===== src/rtl/bpredict_upd_ctrl.sv =====
// bpredict_upd_ctrl: queues branch resolutions and drains them into the predictor update port, with an invalidate sweep on request.
`ifndef SIZE_ADDR
`define SIZE_ADDR 16
`endif
module bpredict_upd_ctrl #(
  parameter int INDEX_BITS = 4,
  parameter int FIFO_LOG2  = 2
) (
  input  logic                  iw_clk,
  input  logic                  iw_rst,
  input  logic                  iw_res_valid,
  output logic                  ow_res_ready,
  input  logic [`SIZE_ADDR-1:0] iw_res_pc,
  input  logic                  iw_res_taken,
  input  logic [`SIZE_ADDR-1:0] iw_res_target,
  input  logic                  iw_hold,
  input  logic                  iw_flush_req,
  output logic                  ow_flush_busy,
  output logic                  ow_flush_done,
  output logic                  ow_update,
  output logic [`SIZE_ADDR-1:0] ow_update_pc,
  output logic                  ow_actual_taken,
  output logic [`SIZE_ADDR-1:0] ow_actual_target,
  output logic [FIFO_LOG2:0]    ow_fifo_count
);
  localparam int AW = `SIZE_ADDR;
  localparam int DEPTH = 2**FIFO_LOG2;
  localparam int ENTRY_NUM = 2**INDEX_BITS;
  typedef enum logic {IDLE, SWEEP} state_t;
  state_t r_state, w_state_next;
  logic [AW-1:0] r_pc_q [DEPTH];
  logic [AW-1:0] r_tgt_q [DEPTH];
  logic [DEPTH-1:0] r_tk_q;
  logic [FIFO_LOG2-1:0] r_wr, r_rd;
  logic [FIFO_LOG2:0] r_count;
  logic [INDEX_BITS-1:0] r_idx;
  logic r_update, r_taken, r_busy, r_done;
  logic [AW-1:0] r_upc, r_tgt;
  logic w_flush, w_push, w_pop, w_last;
  // full exactly when the occupancy MSB is set, since count never exceeds DEPTH
  assign ow_res_ready = (r_state == IDLE) && !r_busy && !r_count[FIFO_LOG2] && !iw_flush_req;
  assign w_flush = (r_state == IDLE) && !r_busy && iw_flush_req;
  assign w_push = iw_res_valid && ow_res_ready;
  assign w_pop = (r_state == IDLE) && !w_flush && !iw_hold && (r_count != '0);
  assign w_last = r_idx == INDEX_BITS'(ENTRY_NUM - 1);
  always_comb begin
    w_state_next = w_flush ? SWEEP : ((r_state == SWEEP) && w_last) ? IDLE : r_state;
  end
  always_ff @(posedge iw_clk) begin
    if (w_push) begin
      r_pc_q[r_wr] <= iw_res_pc;
      r_tgt_q[r_wr] <= iw_res_target;
      r_tk_q[r_wr] <= iw_res_taken;
    end
  end
  always_ff @(posedge iw_clk) begin
    if (iw_rst) begin
      r_state <= IDLE;
      r_wr <= '0;
      r_rd <= '0;
      r_count <= '0;
      r_idx <= '0;
      r_update <= 1'b0;
      r_upc <= '0;
      r_taken <= 1'b0;
      r_tgt <= '0;
      r_busy <= 1'b0;
      r_done <= 1'b0;
    end else begin
      r_state <= w_state_next;
      r_done <= 1'b0;
      if (w_flush) begin
        r_wr <= '0;
        r_rd <= '0;
        r_count <= '0;
      end else begin
        r_wr <= r_wr + FIFO_LOG2'(w_push);
        r_rd <= r_rd + FIFO_LOG2'(w_pop);
        r_count <= r_count + (FIFO_LOG2+1)'(w_push) - (FIFO_LOG2+1)'(w_pop);
      end
      if (w_flush) begin
        r_update <= 1'b1;
        r_upc <= '0;
        r_taken <= 1'b0;
        r_tgt <= '0;
        r_busy <= 1'b1;
        r_idx <= INDEX_BITS'(1);
      end else if (r_state == SWEEP) begin
        r_update <= 1'b1;
        r_upc <= AW'(r_idx);
        r_taken <= 1'b0;
        r_tgt <= '0;
        r_idx <= r_idx + 1'b1;
        r_done <= w_last;
      end else begin
        r_busy <= 1'b0;
        r_update <= w_pop;
        if (w_pop) begin
          r_upc <= r_pc_q[r_rd];
          r_taken <= r_tk_q[r_rd];
          r_tgt <= r_tgt_q[r_rd];
        end
      end
    end
  end
  assign ow_update = r_update;
  assign ow_update_pc = r_upc;
  assign ow_actual_taken = r_taken;
  assign ow_actual_target = r_tgt;
  assign ow_flush_busy = r_busy;
  assign ow_flush_done = r_done;
  assign ow_fifo_count = r_count;
endmodule


===== config.mk =====
export PLATFORM = ihp-sg13g2
export DESIGN_NAME = bpredict_upd_ctrl
export DESIGN_NICKNAME = d
export VERILOG_FILES = /design/src/rtl/bpredict_upd_ctrl.sv
export SDC_FILE = /design/constraint.sdc
export NUM_CORES = 1
export LEC_CHECK = 0
export BUFFER_PORTS_ARGS = -buffer_cell sg13g2_buf_2
export CORE_MARGIN = 25
export CORE_UTILIZATION = 30
export CTS_CLUSTER_SIZE = 6
export DETAILED_ROUTE_END_ITERATION = 10
export PLACE_DENSITY_LB_ADDON = 0.12
export SYNTH_ARGS = -nofsm -noshare
export SYNTH_HDL_FRONTEND = slang
export SYNTH_SLANG_ARGS = --single-unit

===== constraint.sdc =====
create_clock -name iw_clk -period 1.1 [get_ports iw_clk]
set_input_delay 0.055 -clock iw_clk [delete_from_list [all_inputs] [get_ports iw_clk]]
set_output_delay 0.055 -clock iw_clk [all_outputs]
set_load 0.02 [all_outputs]

==> key figures, run 1 <==
Placed design
  • GPL Wtd Cong: 0.497
  • Detailed placer's ending HPWL: 21300 um
  • Placement Setup Slack: -137 ps
  • Placed inst area: 17300 um^2
  • IO Port Bufs: 77

Timing
  • Setup violations, final: 136
  • Slew of the pin with the lowest slew margin: 220 ps
  • Fin crit period: 1240 ps
  • Max Clk Rate: 0.807 GHz
  • Max-fanout violation count: 1
  • RSZ-0062 raised after global routing: true
  • Clk_skew: 3.86 ps
  • Final worst-path cycle share: 1.13
  • Final WS setup: -139 ps
  • Slew Viols, Final: 0
  • Max_slew headroom: 0.912
  • Hold Vio Cnt, Final: 0

Yosys
  • Area contributors post-synth: dfrbpq_1, mux2_1, mux4_1, nor2_1, nor3_1
  • Post-synth top flop: dfrbpq_1
  • Synth warnings: 1
  • Cell Area, Synth: 14600 um^2
  • Syn Inst Count: 557
  • Top-area cell type share of the netlist area: 0.603
  • Seq/Total Area, Yosys: 0.603
  • FF+latch count, synth: 180
  • Avg Cell Area, Syn: 26.2 um^2
  • Top-count cell post-synth: dfrbpq_1
  • Synth top cells by count: dfrbpq_1, mux2_1, nor2_1
  • Area leader, netlist: dfrbpq_1
  • Post-synth cell types: 30
  • XOR/XNOR Fraction of Synth Area: 0.00596
  • Compound-gate portion of the synthesized area: 0.0134
  • Mux share of post-synthesis cell area: 0.251
  • Simple-gate share of the synthesized area: 0.0785
  • Main combinational cell family by area after synthesis: multiplexers

Clocking
  • CTS tree: done
  • Num CTS Buffers: 49
  • Max Root-Sink Buffers: 3
  • Reg clk slew, reported paths: 30 ps
  • CTS Sinks: 180
  • Clock insertion delay at the later pin of the skew report: 370 ps
  • H-tree levels: 5
  • Root Buffer: buf_8

Global route
  • Initial antenna violation count: 0
  • Largest net degree at the start of global routing: 17
  • GRT Util Overall: 0.0513
  • GR Overflow Total: 0
  • First-pass GRT wire length: 42600 um
  • Number of global-route vias before repair: 5792

Routing
  • Vias: 5095
  • DRT Wirelength: 28100 um
  • Antenna viol nets, final: 0
  • Drt wl/cell: 29.3 um
  • Drt drc: 0
  • Iteration-0 DRC Markers: 132
  • Vias/cell: 5.31
  • Pre-antenna DRT Iters: 4

Power
  • Worst VDD drop: 0.0105 V
  • Pleak: 1910 nW
  • Total power: 17.9 mW
  • Power per cell area: 893 nW/um^2

Die
  • Initial core utilization: 0.303
  • Die Wd: 271 um
  • Die height: 271 um
  • Core footprint: 48200 um^2
  • Number of core rows: 58
  • Overall die area: 73300 um^2
  • Tapcells: 0
  • IO Count: 78

Critical path
  • WP data arrival: 1490 ps
  • CP endpoint kind: flop
  • Crit path kind: flop to flop
  • Crit path max fanout: 8
  • CP startpoint kind: flop
  • CP required: 1350 ps

Status
  • Status: finished, violations left
  • Failing checks: fanout limit, setup timing

Cells and area
  • Fin nets: 987
  • Area Overhead vs Synth: 36.9%
  • Share of cells above drive strength 1: 0.221
  • Antenna cells: 0
  • Layout fillers: 2837
  • Post-route cell area: 20000 um^2

Min path
  • Hold Crit Class: input pin to flop

Run
  • Max-Cap Viols: 0
## final cells by class
cell class              count  area [um^2]  share of cell area
tie cells                 180         1310              0.0653
flip-flops and latches    180         8820               0.441
multi-input cells         328         5180               0.259
clock inverters            12         65.3             0.00326
repair buffers            206         3110               0.155
inverters                   4         21.8             0.00109
clock buffers              49         1500              0.0752
## cell families (layout without fill, tap and decap cells)
logic type	Yosys count	in the layout
buffers and inverters	48	271
and+or+nand+nor	136	136
AOI/OAI and AO/OA	20	20
muxes	166	166
xor gates and xnor gates	6	6
DFF	180	180
other	1	180
## critical path, cell delays in order (launching register included)
cell	delay (ps)
dfrbpq_2	200
nor4_2	220
and2_2	170
nand3b_1	90
buf_4	110
buf_8	90
buf_16	80
mux2_1	130
## registers in the layout, indices dropped and copies added (netlist names)
name,count
r_tk_q,4
ow_actual_target,16
r_tgt_q,64
ow_update,1
r_wr,2
r_idx,4
ow_update_pc,16
ow_flush_done,1
ow_fifo_count,3
r_rd,2
r_state,1
ow_flush_busy,1
r_pc_q,64
ow_actual_taken,1
## per-layer routing
metal | routed length, um | part of all wire | vias to the layer above | track usage
Metal5 | 0 | 0 | - | 0
Metal4 | 249 | 0.0089 | 0 | 0
Metal3 | 13300 | 0.47 | 33 | 0.0891
Metal2 | 14500 | 0.52 | 2272 | 0.119
Metal1 | - | - | 2790 | -
## layout by cell type (no fill, tap or decap)
| cell type | count |
|---|---|
| o21ai_1 | 2 |
| dlygate4sd3_1 | 35 |
| a221oi_1 | 1 |
| buf_2 | 94 |
| tiehi | 180 |
| nor2b_2 | 1 |
| buf_1 | 27 |
| nor2_1 | 64 |
| nand2b_1 | 3 |
| nor3_1 | 31 |
| inv_1 | 16 |
| and2_2 | 1 |
| dfrbpq_2 | 2 |
| nor3_2 | 4 |
| nand3_1 | 6 |
| mux4_1 | 33 |
| mux2_1 | 133 |
| a21oi_1 | 11 |
| a21oi_2 | 2 |
| or2_1 | 2 |
| nand2_1 | 4 |
| nand3b_1 | 7 |
| nand2_2 | 1 |
| a21o_1 | 1 |
| buf_8 | 56 |
| dfrbpq_1 | 178 |
| nand4_1 | 2 |
| xnor2_1 | 5 |
| nor4_2 | 2 |
| or4_1 | 1 |
| xor2_1 | 1 |
| buf_16 | 34 |
| nor2_2 | 6 |
| and2_1 | 1 |
| buf_4 | 9 |
| a22oi_1 | 3 |
## path summary, 6_finish.rpt
path / startpoint / endpoint / slack [ps] / cells after the start
setup / recovery: ow_fifo_count[2] / r_tk_q[2] / -140 / 7
hold / removal: iw_hold / r_rd[1] / 30 / 5
hold reg to reg: ow_actual_target[0] / ow_actual_target[0] / 300 / 2
setup reg to reg: ow_fifo_count[2] / r_tk_q[2] / -140 / 7
## per-stage QoR
stage	cells	util	hold slack, ps	setup TNS, ps
floorplan	736	-	184	-28110
global placement	851	0.358	277	-9130
detailed placement	851	0.358	275	-9390
CTS	955	0.411	3.64	-6100
global route	959	0.415	30.9	-21470
finish	959	0.415	30.5	-14480
## repair_timing
item,in CTS,in global routing
pin swaps,3,7
resized for setup,28,23
endpoints found under the hold margin,138,0
setup endpoints to repair,167,169
hold buffers,35,0
setup buffers,10,4
## power breakdown
part / total, mW / internal, mW / switching, mW
logic: 1.36 / 0.868 / 0.493
clock network: 6.46 / 4.35 / 2.11
registers: 10.1 / 9.80 / 0.251
total: 17.9 / 15.0 / 2.86
Note: power is estimated with default switching activity, not from simulation.
==> run 2, diff against run 1 <==
- CORE_UTILIZATION: 30 -> 50
==> run 2 against run 1 <==
The run still ends with fanout limit, setup timing unresolved. Via count grew 1.6%. Cell count fell by 0.83%. Non-clock buffer count down 8. Clock skew is essentially flat. Global-route usage rose by 2.0 points. Worst hold slack got worse by 11 ps. Critical endpoint is now r_pc_q[1][15]. Largest cell class unchanged. Largest power group unchanged.
==> key figures, run 2 (synthesis gave the netlist of run 1 again) <==
Status
  • Status: finished, violations left
  • Failing checks: fanout limit, setup timing

Routing
  • Drt wl/cell: 27.0 um
  • DRT Wirelength: 25600 um
  • Pre-antenna DRT Iters: 4
  • Vias/cell: 5.44
  • Antenna viol nets, final: 0
  • Drt drc: 0
  • Vias: 5175
  • Iteration-0 DRC Markers: 153

Power
  • Pleak: 714 nW
  • Power per cell area: 907 nW/um^2
  • Worst VDD drop: 0.0124 V

Die
  • Initial core utilization: 0.516
  • Core footprint: 28300 um^2
  • Overall die area: 48800 um^2
  • Die Wd: 221 um
  • Tapcells: 0
  • Number of core rows: 44
  • Die height: 221 um
  • IO Count: 78

Cells and area
  • Util after Layout: 0.692
  • Post-route cell area: 19600 um^2
  • Biggest regs: r_pc_q (64), r_tgt_q (64)
  • Commonest non-fill, non-tap cell in the layout: tiehi
  • Fin nets: 979
  • Antenna cells: 0
  • Commonest cells after routing, fill and taps aside: tiehi, dfrbpq_1, mux2_1, buf_2, nor2_1
  • Area Overhead vs Synth: 34.2%
  • Share of cells above drive strength 1: 0.206

Global route
  • Grt Metal4 use: 0.000543
  • Metal3 global-route usage: 0.114
  • Most used routing layer in global routing: Metal2
  • Number of global-route vias before repair: 5764
  • First-pass GRT wire length: 40000 um
  • Grt Metal2 use: 0.178
  • GR Overflow Total: 0
  • GRT Util Overall: 0.0716
  • Initial antenna violation count: 0
  • Largest net degree at the start of global routing: 17

Critical path
  • R2r worst-path depth: 5
  • CP startpoint kind: flop
  • WP data arrival: 1440 ps
  • CP endpoint kind: flop
  • Crit path max fanout: 8
  • Crit path kind: flop to flop
  • CP required: 1350 ps

Min path
  • Worst hold path depth: 5
  • Hold Crit Class: input pin to flop

Clocking
  • CTS tree: done
  • Reg clk slew, reported paths: 30 ps
  • Clock insertion delay at the later pin of the skew report: 370 ps
  • H-tree levels: 5
  • Num CTS Buffers: 49
  • CTS Sinks: 180
  • Max Root-Sink Buffers: 3
  • Root Buffer: buf_8

Timing
  • Slew of the pin with the lowest slew margin: 262 ps
  • Fin crit period: 1190 ps
  • TNS Setup: -7240 ps
  • Final WS setup: -86.6 ps
  • Max-fanout violation count: 1
  • Final worst-path cycle share: 1.08
  • RSZ-0062 raised after global routing: true
  • Hold Vio Cnt, Final: 0
  • Max Clk Rate: 0.843 GHz
  • Slew Viols, Final: 0
  • Setup violations, final: 132
  • Clk_skew: 3.62 ps
  • Max_slew headroom: 0.895

Placed design
  • Placement Setup Slack: -115 ps
  • Detailed placer's ending HPWL: 19100 um
  • GPL Wtd Cong: 0.520
  • Placed inst area: 17000 um^2
  • IO Port Bufs: 77

Run
  • Max-Cap Viols: 0
run 2: changes by cell type in the layout (fill, tap and decap cells not counted), moves of 5 or more:
| cell | previous run | this run |
|---|---|---|
| nor2_2 | 6 | 1 |
| buf_16 | 34 | 24 |
| buf_8 | 56 | 61 |
| nor2_1 | 64 | 69 |
run 2: final timing paths:
| path | slack [ps] | endpoint | start |
|---|---|---|---|
| min | 20 | ow_update | iw_hold |
| min reg2reg | 300 | ow_update_pc[7] | ow_update_pc[7] |
| max reg2reg | -90 | r_pc_q[1][15] | ow_flush_busy |
| max | -90 | r_pc_q[1][15] | ow_flush_busy |
run 2: final cells by class:
class                   count  area (um^2)
clock buffers              49         1500
clock inverters            12         65.3
fillers                  1207         8730
inverters                   4         21.8
multi-input cells         328         5130
flip-flops and latches    180         8820
tie cells                 180         1310
repair buffers            198         2760
run 2: through the flow:
step | total power [mW] | instances | hold slack, ps
final | 17.8 | 951 | 19.2
after global routing | 18.3 | 951 | 19.0
after CTS | 17.8 | 947 | 2.54
after detailed placement | 11.3 | 842 | 269
after global placement | 11.3 | 842 | 267
after floorplan | 10.9 | 736 | 184
run 2: timing repair:
| item | in CTS | in global routing |
|---|---|---|
| gates resized for setup | 16 | 22 |
| hold endpoints to repair | 138 | 0 |
| setup buffers | 9 | 7 |
| endpoints found under the setup margin | 164 | 174 |
| gates cloned | 0 | 0 |
| pin swaps | 3 | 4 |
| hold buffers | 36 | 0 |
run 2: worst max-delay path: stages (launching register included):
cell	delay, ps
dfrbpq_2	180
nor4_2	200
nand3_1	140
or2_2	260
buf_8	130
mux2_1	140
run 2: where the power goes:
part | total [mW] | internal, mW | switching (mW)
Combinational | 1.32 | 0.845 | 0.479
Clock | 6.42 | 4.35 | 2.07
Sequential | 10.1 | 9.80 | 0.250
Total | 17.8 | 15.0 | 2.80
run 2: per-layer routing:
| metal | vias to the layer above | routed length (um) |
|---|---|---|
| Metal1 | 2780 | - |
| Metal2 | 2353 | 14200 |
| Metal3 | 42 | 11300 |
| Metal4 | 0 | 224 |
| Metal5 | - | 0 |
==> run 3, diff against run 2 <==
- PLACE_DENSITY: not set -> 0.77
- PLACE_DENSITY_LB_ADDON: 0.12 -> not set
==> run 3 against run 2 <==
The flow still finishes with violations (fanout limit, setup timing). Global-route usage is 0.27 points higher. Utilization is 1.2 points higher. Register-to-register slack worse by 70 ps. Worst setup slack worse by 67 ps. Critical path depth is 2 higher. Total power is 0.48% higher. Die area stayed put. Largest power group unchanged. Highest routed layer unchanged.
==> key figures, run 3 (synthesis gave the netlist of run 1 again) <==
Status
  • Status: finished, violations left
  • Failing checks: fanout limit, setup timing

Clocking
  • Num CTS Buffers: 49
  • CTS tree: done
  • H-tree levels: 5
  • CTS Sinks: 180
  • Clock insertion delay at the later pin of the skew report: 380 ps
  • Root Buffer: buf_8
  • Max Root-Sink Buffers: 3
  • Reg clk slew, reported paths: 30 ps

Routing
  • Vias/cell: 5.49
  • Drt drc: 0
  • Iteration-0 DRC Markers: 262
  • DRT Wirelength: 27000 um
  • Drt wl/cell: 28.1 um
  • Vias: 5267
  • Pre-antenna DRT Iters: 4
  • Antenna viol nets, final: 0

Run
  • Max-Cap Viols: 0

Timing
  • TNS Setup: -15610 ps
  • RSZ-0062 raised after global routing: true
  • Fin crit period: 1250 ps
  • Max Clk Rate: 0.798 GHz
  • Max-fanout violation count: 1
  • Hold Vio Cnt, Final: 0
  • Clk_skew: 5.34 ps
  • Final worst-path cycle share: 1.14
  • Slew Viols, Final: 0
  • Max_slew headroom: 0.908
  • Final WS setup: -154 ps
  • Setup violations, final: 135
  • Slew of the pin with the lowest slew margin: 230 ps

Cells and area
  • Biggest regs: r_pc_q (64), r_tgt_q (64)
  • Finished Layout Cells: 960
  • Sequential cell area: 8820 um^2
  • Util after Layout: 0.704
  • Antenna cells: 0
  • Post-route cell area: 20000 um^2
  • Layout fillers: 1128
  • Area Overhead vs Synth: 36.6%
  • Commonest non-fill, non-tap cell in the layout: tiehi
  • Fin nets: 987
  • Multi-input gate area in the final layout: 5250 um^2
  • Share of cells above drive strength 1: 0.229
  • Commonest cells after routing, fill and taps aside: tiehi, dfrbpq_1, mux2_1, buf_2, nor2_1

Global route
  • Largest net degree at the start of global routing: 17
  • First-pass GRT wire length: 41400 um
  • Initial antenna violation count: 0
  • GR Overflow Total: 0
  • GRT Util Overall: 0.0743
  • Number of global-route vias before repair: 5738

Critical path
  • Critical-path cell list: nor4_2 -> buf_1 -> nand3_1 -> or2_1 -> buf_2 -> buf_4 -> mux2_1
  • Crit path max fanout: 5
  • CP required: 1350 ps
  • Max incr delay on CP: 230 ps
  • Worst path slowest cell: nor4_2
  • CP startpoint kind: flop
  • WP data arrival: 1510 ps
  • Crit path kind: flop to flop
  • CP endpoint kind: flop
  • FF-to-FF setup slack: -150 ps

Die
  • Core footprint: 28300 um^2
  • Tapcells: 0
  • Die height: 221 um
  • Number of core rows: 44
  • IO Count: 78
  • Initial core utilization: 0.516
  • Overall die area: 48800 um^2
  • Die Wd: 221 um

Power
  • Pleak: 708 nW
  • Power per cell area: 896 nW/um^2
  • Worst VDD drop: 0.0175 V
  • Total power: 17.9 mW

Placed design
  • IO Port Bufs: 77
  • GPL Wtd Cong: 0.524
  • Placed insts: 845
  • Detailed placer's ending HPWL: 19200 um
  • Placed inst area: 17000 um^2

Min path
  • Hold Crit Class: input pin to flop
run 3: changes by cell type in the layout (fill, tap and decap cells not counted), sizes merged:
cell  delta
buf      +9
run 3: path summary, 6_finish.rpt:
check                                      start                to  cells past startpoint
worst min-delay path                iw_flush_req     ow_flush_busy                      4
worst max register to register     ow_flush_busy    r_tgt_q[1][10]                      7
worst max-delay path               ow_flush_busy    r_tgt_q[1][10]                      7
worst min register to register  ow_update_pc[13]  ow_update_pc[13]                      2
run 3: cell type report:
class	instances	share of cell area
Sequential cell	180	0.442
Multi-Input combinational cell	328	0.263
Timing Repair Buffer	206	0.150
Clock buffer	50	0.0757
Tie cell	180	0.0654
Clock inverter	12	0.00327
Inverter	4	0.00109
run 3: where the power goes:
| group | internal (mW) | switching (mW) |
|---|---|---|
| clock network | 4.36 | 2.08 |
| registers | 9.80 | 0.256 |
| logic | 0.864 | 0.521 |
| total | 15.0 | 2.85 |
run 3: worst max-delay path, delay by kind of cell, from the launching register on:
kind / cells / cell delay (ps)
buf+inv: 3 / 330
mux: 1 / 140
simple gates: 3 / 480
flops: 1 / 180
run 3: stage by stage:
stage,hold WS [ps],worst slack (ps)
2_1_floorplan,184,-253
3_3_place_gp,224,-71.2
3_5_place_dp,223,-143
4_1_cts,0.304,-130
5_1_grt,6.89,-211
6_report,35.4,-154
run 3: timing repair:
item | in CTS | in global routing
endpoints found under the hold margin | 138 | 0
setup buffers | 13 | 8
pin swaps | 6 | 8
gates resized for setup | 33 | 32
endpoints found under the setup margin | 163 | 173
hold buffers | 36 | 0
run 3: routing by layer:
layer / up-vias / routed length, um / GRT usage
Metal5: - / 0 / 0
Metal4: 0 / 364 / 0
Metal3: 65 / 11500 / 0.115
Metal2: 2403 / 15100 / 0.190
Metal1: 2799 / - / -
